$ cat src/rtl/spi_cmd_regfile.sv
// Commits completed 40-bit SPI frames into the CLOCK_50 domain: validates CS-low
// duration and reserved bits, updates a command register file, counts frames/errors.
module spi_cmd_regfile #(
    parameter int MIN_LOW    = 64,
    parameter int SETTLE_CYC = 4,
    parameter int NREG       = 16,
    localparam int IW        = $clog2(NREG),
    localparam int SW        = $clog2(SETTLE_CYC + 1)
) (
    input  logic          CLOCK_50,
    input  logic          reset,
    input  logic          spi_cs,
    input  logic [39:0]   q_frame,
    input  logic [IW-1:0] rd_idx,
    output logic [31:0]   rd_data,
    output logic [7:0]    addr_latched,
    output logic          wr_pulse,
    output logic [IW-1:0] wr_idx,
    output logic          frame_valid,
    output logic [15:0]   frame_count,
    output logic [7:0]    err_count
);

    typedef enum logic [1:0] {IDLE, FRAME, SETTLE, CHECK} state_t;

    state_t        state, state_n;
    logic          cs_m, cs_s, cs_prev;
    logic          cs_fall, cs_rise;
    logic [15:0]   low_cnt, low_cnt_n;
    logic [SW-1:0] set_cnt, set_cnt_n;
    logic [7:0]    err_count_n, addr_latched_n;
    logic [15:0]   frame_count_n;
    logic          wr_pulse_n, frame_valid_n;
    logic [IW-1:0] wr_idx_n;
    logic [31:0]   wr_data, wr_data_n;
    logic          reject;
    logic [31:0]   regs [NREG];

    assign cs_fall = cs_prev & ~cs_s;
    assign cs_rise = ~cs_prev & cs_s;
    assign reject  = (low_cnt < 16'(MIN_LOW)) || (q_frame[39] && (q_frame[38:36] != 3'b000));
    assign rd_data = regs[rd_idx];

    // Synchronizer idles high so reset never fabricates a CS edge on its own.
    always_ff @(posedge CLOCK_50) begin
        if (reset) begin
            cs_m    <= 1'b1;
            cs_s    <= 1'b1;
            cs_prev <= 1'b1;
        end else begin
            cs_m    <= spi_cs;
            cs_s    <= cs_m;
            cs_prev <= cs_s;
        end
    end

    always_ff @(posedge CLOCK_50) begin
        if (reset) begin
            state        <= IDLE;
            low_cnt      <= '0;
            set_cnt      <= '0;
            err_count    <= '0;
            frame_count  <= '0;
            addr_latched <= '0;
            wr_pulse     <= 1'b0;
            wr_idx       <= '0;
            wr_data      <= '0;
            frame_valid  <= 1'b0;
        end else begin
            state        <= state_n;
            low_cnt      <= low_cnt_n;
            set_cnt      <= set_cnt_n;
            err_count    <= err_count_n;
            frame_count  <= frame_count_n;
            addr_latched <= addr_latched_n;
            wr_pulse     <= wr_pulse_n;
            wr_idx       <= wr_idx_n;
            wr_data      <= wr_data_n;
            frame_valid  <= frame_valid_n;
        end
    end

    always_comb begin
        state_n        = state;
        low_cnt_n      = low_cnt;
        set_cnt_n      = set_cnt;
        err_count_n    = err_count;
        frame_count_n  = frame_count;
        addr_latched_n = addr_latched;
        wr_pulse_n     = 1'b0;
        frame_valid_n  = 1'b0;
        wr_idx_n       = wr_idx;
        wr_data_n      = wr_data;
        case (state)
            IDLE: begin
                if (cs_fall) begin
                    state_n   = FRAME;
                    low_cnt_n = '0;
                end
            end
            FRAME: begin
                if (low_cnt != 16'hFFFF) low_cnt_n = low_cnt + 16'd1;
                if (cs_rise) begin
                    state_n   = SETTLE;
                    set_cnt_n = '0;
                end
            end
            SETTLE: begin
                // A fall before sampling means q may be mid-shift: drop the frame.
                if (cs_fall) begin
                    if (err_count != 8'hFF) err_count_n = err_count + 8'd1;
                    state_n   = FRAME;
                    low_cnt_n = '0;
                end else begin
                    set_cnt_n = set_cnt + SW'(1);
                    if (set_cnt == SW'(SETTLE_CYC - 1)) state_n = CHECK;
                end
            end
            CHECK: begin
                if (reject) begin
                    if (err_count != 8'hFF) err_count_n = err_count + 8'd1;
                end else begin
                    frame_valid_n  = 1'b1;
                    frame_count_n  = frame_count + 16'd1;
                    addr_latched_n = q_frame[39:32];
                    if (q_frame[39]) begin
                        wr_pulse_n = 1'b1;
                        wr_idx_n   = q_frame[32 +: IW];
                        wr_data_n  = q_frame[31:0];
                    end
                end
                if (cs_s) begin
                    state_n = IDLE;
                end else begin
                    state_n   = FRAME;
                    low_cnt_n = '0;
                end
            end
            default: state_n = IDLE;
        endcase
    end

    // Register write lands one cycle after the strobe.
    always_ff @(posedge CLOCK_50) begin
        if (reset) begin
            for (int i = 0; i < NREG; i++) regs[i] <= '0;
        end else if (wr_pulse) begin
            regs[wr_idx] <= wr_data;
        end
    end

endmodule

$ cat config.mk
export PLATFORM = asap7
export DESIGN_NAME = spi_cmd_regfile
export DESIGN_NICKNAME = d
export VERILOG_FILES = /design/src/rtl/spi_cmd_regfile.sv
export SDC_FILE = /design/constraint.sdc
export NUM_CORES = 1
export LEC_CHECK = 0
export ABC_AREA = 1
export ABC_CLOCK_PERIOD_IN_PS = 270
export BUFFER_PORTS_ARGS = -buffer_cell BUFx4_ASAP7_75t_R
export CAP_MARGIN = 40
export CORE_MARGIN = 0.5
export CORE_UTILIZATION = 45
export CORNER = TC
export CTS_BUF_LIST = BUFx4_ASAP7_75t_R
export DETAILED_ROUTE_END_ITERATION = 8
export PLACE_DENSITY = 0.66
export SKIP_LAST_GASP = 1
export SLEW_MARGIN = 20
export SYNTH_ARGS = -nofsm -noshare
export SYNTH_HDL_FRONTEND = slang
export SYNTH_SLANG_ARGS = --single-unit
$ cat constraint.sdc
# times in ps, capacitances in fF
create_clock -name CLOCK_50 -period 270 [get_ports CLOCK_50]
set_input_delay 40.5 -clock CLOCK_50 [delete_from_list [all_inputs] [get_ports CLOCK_50]]
set_output_delay 40.5 -clock CLOCK_50 [all_outputs]
set_load 2 [all_outputs]
After elaboration in Yosys (flattened, before gate mapping)
Memories as Yosys holds them, arrays and structs flattened. Cells that the tools add are included.

$add $sub $neg: 4. Mux-type cells: 27. Order comparisons: 1. Reductions and logical operators: 16. Bitwise operators: 6. Equality and inequality tests: 15.

Operator list (number): 2-to-1 mux 16 bit (3); case mux 16 bit (3 select lines) (1); adder 16 x 1 -> 16 bit, second input constant (2); 2-to-1 mux 32 bit (1); OR reduction 32 bit (1); 2-to-1 mux 8 bit (3); less-than comparator 16 x 7 -> 1 bit, second input constant (1); inequality test 16 bit, second input constant (1); case mux 8 bit (2 select lines) (1); AND reduction 3 bit (5); inequality test 2 bit, second input constant (7); 2-to-1 mux 1 bit (9); adder 8 x 1 -> 8 bit, second input constant (1); 2-to-1 mux 2 bit (4); inequality test 8 bit, second input constant (1); case mux 2 bit (4 select lines) (1); 2-to-1 mux 3 bit (2); case mux 3 bit (2 select lines) (1); equality test 2 bit, second input constant (2); 2-to-1 mux 4 bit (1); inverter 1 bit (4); nonzero test 2 bit (2); OR reduction 2 bit (2); adder 3 x 1 -> 3 bit, second input constant (1); other kinds (11) (12).

Word-level logic and storage cells: 83. Memories: 1. Output and inout bits: 70. Register bits: 94. Memory bits (writable): 512.

Memory list: regs (words 16, bits a word 32, read ports 1, clocked after memory_dff 0, write ports 16, RTL line 37) `logic [31:0] regs [NREG];`.

Logic depth before layout (Yosys ltp)
Gate-level depths: netlist of the first run.

Depth in word-level cells: 5. Depth in mapped cells: 9.

Worst setup path after synthesis of the first run
Ideal clock, no wire load.

Kind: input -> output. Start point: input port rd_idx[1]. End point: output port rd_data[23]. Arrival time: 242.4 ps. Buffers on the path: 3. Stages: 9. Setup slack: -12.9 ps. Data required time: 229.5 ps. Cell sequence: BUFx2 -> INVx1 -> BUFx2 -> BUFx2 -> AO21x1 -> AO21x1 -> AOI21x1 -> OAI21x1 -> OAI21x1.

Cells in the longest elaborated chain, start to end: 1.

RTL lines: from (decl) (RTL line 14) `input logic [IW-1:0] rd_idx,`; memory (16 x 32 bit); to (decl) (RTL line 15) `output logic [31:0] rd_data,`.

Every way passes these cells.

Final worst setup path of the first run
Start point: memory regs[8][4]. End point: output port rd_data[4].

Cells in the longest elaborated chain, start to end: 1.

RTL lines (RTL line): from (decl) (37); memory (16 x 32 bit).

Every way passes these cells.

==> impl_metrics.json, run 1 <==
{
  "antennaDiodeCount": 0,
  "syn_area_per_cell_um2": 0.127,
  "fill_cells": 4239,
  "synth_area_leaders": "DFFHQNx1 (44%), AO21x1 (18%), AO22x1 (8.3%)",
  "synth-compound-area-share_pct": 33.0,
  "critical_path.top_delay_family": "compound AO/OA/AOI/OAI gates",
  "cp-startpoint": "regs[8][4]$_SDFFCE_PN0P_",
  "drt_pass1_iterations": 4,
  "cts_root_buf": "BUFx4",
  "powerDensity_nw_per_um2": 10900,
  "area_growth_pct": 18.5,
  "cts_tree": "built",
  "hold_viol_final": 0,
  "clk_path_buf_depth": 3,
  "die_w_um": 31.0,
  "place.gp.congestion": 0.578,
  "fmax_mhz": 2870,
  "start_util_pct": 45.5,
  "cts_buffers": 104,
  "slew_headroom_pct": 46.2,
  "clock-sinks": 606,
  "maxSlewViolCount": 0,
  "grt_usage_pct": 13.0,
  "crit_type": "reg -> out",
  "layout_worst_path_cycle_share_pct": 129,
  "power.leakage_nw": 464,
  "yosys.area_share.simple_pct": 13.7,
  "critPathSlowestCell": "DFFHQNx1",
  "worst_pin_slew_ps": 172,
  "drt-total-wl_mm": 10.9,
  "ant_nets": 0,
  "vias": 31200,
  "synth_top_cell_area_share_pct": 43.7,
  "violations": "negative setup slack",
  "p_total_mw": 5.22,
  "grt_pass1_vias": 27900,
  "synth-main-ff-cell": "DFFHQNx1",
  "synthCells": 3192,
  "cp_cell_sequence": "AO21x1, AO21x1, AND2x2, AO21x1, OAI21x1, BUFx4f",
  "regToRegEndpoint": "regs[5][27]$_SDFFCE_PN0P_",
  "synth_comb_area_leader": "compound AO/OA/AOI/OAI gates",
  "finalNetCount": 3744,
  "start_kind": "flop",
  "core_area_um2": 889,
  "post_drt_wl_per_cell_um": 2.69,
  "pre_cts_ws_ps": -38.1,
  "stdcell_count": 4038,
  "drive_above_1_share_pct": 27.9,
  "r2r-start": "wr_idx[2]$_SDFFE_PP0P_",
  "fin_ws_ps": -78.7,
  "grt_first_pass_wirelength_mm": 15.7,
  "ioPinCount": 117,
  "crit_path_end_kind": "primary output",
  "grt_max_degree": 76,
  "netlist_area_um2": 405,
  "cpPeakStageDelay_ps": 55,
  "cp_max_fo": 2,
  "via_per_inst": 7.72,
  "status": "complete, but fails checks",
  "portBuffers": 116,
  "grt_remaining_overflow": 0,
  "finalCriticalPeriod_ps": 349,
  "cap_violations": 0,
  "dp.cells": 3542,
  "synth_xor_xnor_area_share_pct": 0.436,
  "rows": 110,
  "seq_area_frac_synth_pct": 43.7,
  "critPathRequiredTime_ps": 230,
  "finClkSkew_ps": 11.4,
  "dp_hpwl_mm": 6.69,
  "drtIter0Drc": 709,
  "yosysUniqueCellTypes": 31,
  "hold_depth": 6,
  "r2r_cells": 9,
  "ys_warn_count": 1,
  "dieArea_um2": 960,
  "synth_area_leader_cell": "DFFHQNx1",
  "rsz0062_at_grt": "true",
  "clock_latency_ps": 118,
  "worstHoldEndpoint": "wr_data[22]$_SDFFE_PP0P_",
  "die_h_um": 31.0,
  "min_path_type": "in -> reg",
  "cp_common_cell": "AO21x1",
  "hold_start": "q_frame[22]",
  "synth.ff_latch_count": 606,
  "syn_nets": 3239,
  "ir_worst_vdd_mv": 3.89,
  "setup_tns_ps": -2268,
  "r2r_slack_ps": -14,
  "worst_ep_arrival_time_ps": 308,
  "clk_pin_slew_ps": 20,
  "drcViolationCount": 0,
  "postSynth.asyncResetShare_pct": 0,
  "setup_violations": 65,
  "crit_buf_inv": 1,
  "synth_fa_ha_area_share_pct": 0,
  "htreeDepth": 3
}
-- kinds of logic after synthesis --
| group | Yosys count |
|---|---|
| DFF | 606 |
| buffers and inverters | 637 |
| xor gates and xnor gates | 11 |
| AOI/OAI and AO/OA | 1322 |
| and+or+nand+nor | 616 |
-- cells in the mapped netlist, types with 3 or more instances --
cell type	count
AO21x1	831
DFFHQNx1	606
NOR2x1	376
INVx1	363
AO22x1	256
BUFx2	229
OAI21x1	103
NAND2x1	88
AND2x2	86
AOI21x1	78
OA21x2	47
AND3x1	31
BUFx3	22
XOR2x2	11
NAND3x1	9
BUFx6f	8
AND4x1	7
AOI211x1	7
INVx2	6
OR2x2	5
BUFx12f	3
BUFx4f	3
NOR2x2	3
NOR3x1	3
OR3x1	3
-- final cells by class --
cell class	instances	area (µm²)	area share (%)
clock buffer	145	14.8	3.09
clock inverter	26	1.69	0.353
inverter	370	16.7	3.48
multi-input combinational	1950	192	40.2
sequential	606	177	36.9
tap	276	8.05	1.68
timing repair buffer	665	68.9	14.4
-- state kept, by name (all words and copies together) (netlist names) --
register and count:
err_count 8, set_cnt 3, addr_latched 8, wr_data 32, cs_s 1, low_cnt 16, wr_pulse 1, cs_m 1
wr_idx 4, regs 512, frame_valid 1, state 2, cs_prev 1, frame_count 16
-- cell usage in the layout, fill, tap and decap left out, types with 4 or more instances in the layout --
master	count
BUFx10	6
BUFx12f	11
NAND3x1	9
NAND2x1	88
AOI21x1	78
OAI21x1	103
AO21x2	4
INVx2	40
INVx1	344
DFFHQNx1	604
OA21x2	47
AO21x1	827
NOR2x1	355
AND2x2	83
AND4x1	6
AO22x1	256
INVx3	8
OR2x6	4
NOR2x2	24
BUFx2	160
AND2x4	4
BUFx4	200
BUFx6f	119
AND3x1	28
BUFx4f	55
XOR2x2	11
AOI211x1	7
BUFx3	255
-- metrics by stage --
step           area, µm²  utilization [%]  hold WS (ps)
4_1_cts              468             52.6         0.195
6_report             479             53.9          11.9
3_5_place_dp         431             48.5          46.1
3_3_place_gp         431             48.5          46.0
5_1_grt              479             53.9         0.438
2_1_floorplan        405                -          45.7
-- worst register-to-register path, stage by stage (launching register included) --
cell,delay [ps]
DFFHQNx2,69
BUFx6f,26
BUFx6f,17
NOR2x2,11
AND4x2,38
OR2x6,35
BUFx6f,23
BUFx6f,20
NOR2x1,12
AO21x1,23
-- where the power goes --
group / switching [mW] / internal (mW) / total (mW)
Sequential: 0.00377 / 2.66 / 2.66
Clock: 0.990 / 0.975 / 1.96
Combinational: 0.309 / 0.279 / 0.589
Total: 1.30 / 3.91 / 5.22
-- timing repair --
item | 4_1_cts | 5_1_grt
endpoints found under the hold margin | 46 | 11
hold buffers | 149 | 11
pin swaps | 56 | 27
setup buffers | 87 | 72
resized for setup | 73 | 93
endpoints found under the setup margin | 185 | 327
cloned | 1 | 7
-- routing by layer --
| metal | routed length (µm) | GRT usage, % | up-vias |
|---|---|---|---|
| M6 | 0 | 0 | 0 |
| M2 | 4010 | 31.4 | 17000 |
| M1 | - | - | 11700 |
| M3 | 5220 | 25.9 | 2277 |
| M5 | 188 | 2.29 | 0 |
| M4 | 1450 | 3.66 | 208 |
| M7 | 0 | 0 | - |
-- how the worst max path moves through the flow --
stage          depth (start not counted)  slack [ps]                     end
2_1_floorplan                          9          -7  wr_idx[0]$_SDFFE_PP0P_
3_3_place_gp                           9         -40             rd_data[24]
3_5_place_dp                           9         -38             rd_data[23]
4_1_cts                                6         -88              rd_data[4]
5_1_grt                                6         -97              rd_data[4]
6_report                               6         -79              rd_data[4]
No activity file was read; power rests on OpenSTA's default activity.
==> run 2: changes to the inputs <==
--- a/config.mk
+++ b/config.mk
@@ -13,8 +13,9 @@
 export CORE_UTILIZATION = 45
 export CORNER = TC
 export CTS_BUF_LIST = BUFx4_ASAP7_75t_R
+export CTS_CLUSTER_SIZE = 28
 export DETAILED_ROUTE_END_ITERATION = 8
-export PLACE_DENSITY = 0.66
+export PLACE_DENSITY = 0.75
 export SKIP_LAST_GASP = 1
 export SLEW_MARGIN = 20
 export SYNTH_ARGS = -nofsm -noshare
==> run 2 against run 1 <==
Against the previous run: sequential power is essentially flat; die area is the same; the run still ends with negative setup slack unresolved; combinational power shrank 3%; global-route usage shrank 0.48 points; worst hold slack lost 1.8 ps; clock skew grew 0.48 ps.
==> impl_metrics.json, run 2 (same netlist as run 1, synthesis figures left out) <==
{
  "status": "complete, but fails checks",
  "violations": "negative setup slack",
  "ant_nets": 0,
  "crit_path_end_kind": "primary output",
  "cts_buffers": 102,
  "min_path_type": "in -> reg",
  "slew_headroom_pct": 55.9,
  "rows": 110,
  "power.leakage_nw": 450,
  "antennaDiodeCount": 0,
  "drive_above_1_share_pct": 26.7,
  "fmax_mhz": 2920,
  "start_util_pct": 45.5,
  "dpl_cell_area_um2": 428,
  "grt_remaining_overflow": 0,
  "drtIter0Drc": 675,
  "clock_latency_ps": 115,
  "cp_max_fo": 2,
  "clk_pin_slew_ps": 19,
  "worst_ep_arrival_time_ps": 302,
  "dieArea_um2": 960,
  "clock-sinks": 606,
  "cp-startpoint": "regs[7][1]$_SDFFCE_PN0P_",
  "layout_worst_path_cycle_share_pct": 127,
  "grt_usage_pct": 12.5,
  "dp_hpwl_mm": 6.35,
  "layout_common_cells": "AO21x1 (827), DFFHQNx1 (604), NOR2x1 (369)",
  "grt_max_degree": 49,
  "via_per_inst": 7.67,
  "rsz0062_at_grt": "true",
  "htreeDepth": 3,
  "finalNetCount": 3699,
  "drcViolationCount": 0,
  "critPathRequiredTime_ps": 230,
  "post_drt_wl_per_cell_um": 2.62,
  "crit_type": "reg -> out",
  "hold_start": "q_frame[11]",
  "ioPinCount": 117,
  "vias": 30700,
  "powerDensity_nw_per_um2": 11000,
  "setup_violations": 163,
  "drt_pass1_iterations": 6,
  "grt_pass1_vias": 27300,
  "hold_viol_final": 0,
  "maxSlewViolCount": 0,
  "cap_violations": 0,
  "die_h_um": 31.0,
  "fin_area_um2": 473,
  "r2r-start": "wr_pulse$_SDFF_PP0_",
  "drt-total-wl_mm": 10.5,
  "portBuffers": 116,
  "die_w_um": 31.0,
  "worst_pin_slew_ps": 141,
  "area_growth_pct": 16.8,
  "final_common_cell": "AO21x1",
  "finalCriticalPeriod_ps": 343,
  "grt_first_pass_wirelength_mm": 15.2,
  "regMostFlops": "regs",
  "dp.cells": 3529,
  "core_area_um2": 889,
  "stdcell_count": 3998,
  "fin_ws_ps": -73.0,
  "clk_path_buf_depth": 3,
  "place.gp.congestion": 0.576,
  "cts_root_buf": "BUFx4",
  "largest_register_ffs": 512,
  "ir_worst_vdd_mv": 3.62,
  "start_kind": "flop",
  "setup_tns_ps": -2736,
  "largestRegisters": "regs x512, wr_data x32",
  "finClkSkew_ps": 11.9,
  "cts_tree": "built"
}
[run 2: power breakdown]
part           total, mW  internal [mW]  switching (mW)
Combinational      0.572          0.269           0.302
Clock               1.95          0.953           0.994
Sequential          2.66           2.66         0.00384
Total               5.18           3.88            1.30
[run 2: routing by layer]
| metal | track usage [%] | wire [µm] |
|---|---|---|
| M2 | 30.7 | 3830 |
| M6 | 0 | 1 |
| M5 | 2.37 | 198 |
| M3 | 24.8 | 5020 |
| M7 | 0 | 8 |
| M4 | 3.07 | 1430 |
[run 2: through the flow]
step	utilization [%]	total power, mW	hold slack [ps]	worst slack [ps]
2_1_floorplan	-	3.13	45.7	-6.79
3_3_place_gp	48.2	3.28	46.3	-34.1
3_5_place_dp	48.2	3.28	45.9	-34.8
4_1_cts	52.2	5.15	0.579	-79.6
5_1_grt	53.2	5.29	0.160	-90.0
6_report	53.2	5.18	10.0	-73.0
[run 2: worst paths after layout]
kind / to / depth (start not counted) / slack [ps]
worst max register to register: regs[7][24]$_SDFFCE_PN0P_ / 8 / -16
worst min-delay path: wr_data[11]$_SDFFE_PP0P_ / 6 / 10
worst max-delay path: rd_data[1] / 6 / -73
worst min register to register: cs_s$_SDFF_PP1_ / 1 / 46
[run 2: final cells by class]
type	count	area [µm²]
sequential	606	177
fill	4191	416
clock buffer	141	14.4
tap	276	8.05
multi-input combinational	1950	192
clock inverter	33	2.01
timing repair buffer	622	63.0
inverter	370	16.7
[run 2: worst max-delay path, stage by stage (launching register included)]
cell      delay (ps)
DFFHQNx1          55
AO21x1            24
AO21x1            21
AND2x2            20
AO21x1            22
OAI21x1           22
BUFx4f            25
[run 2: what timing repair did]
| action | CTS | global route |
|---|---|---|
| hold buffers | 145 | 8 |
| pin swaps | 54 | 37 |
| gates cloned | 0 | 9 |
| endpoints found under the setup margin | 108 | 455 |
| setup buffers | 80 | 55 |
| gates resized for setup | 57 | 70 |
| endpoints found under the hold margin | 48 | 8 |
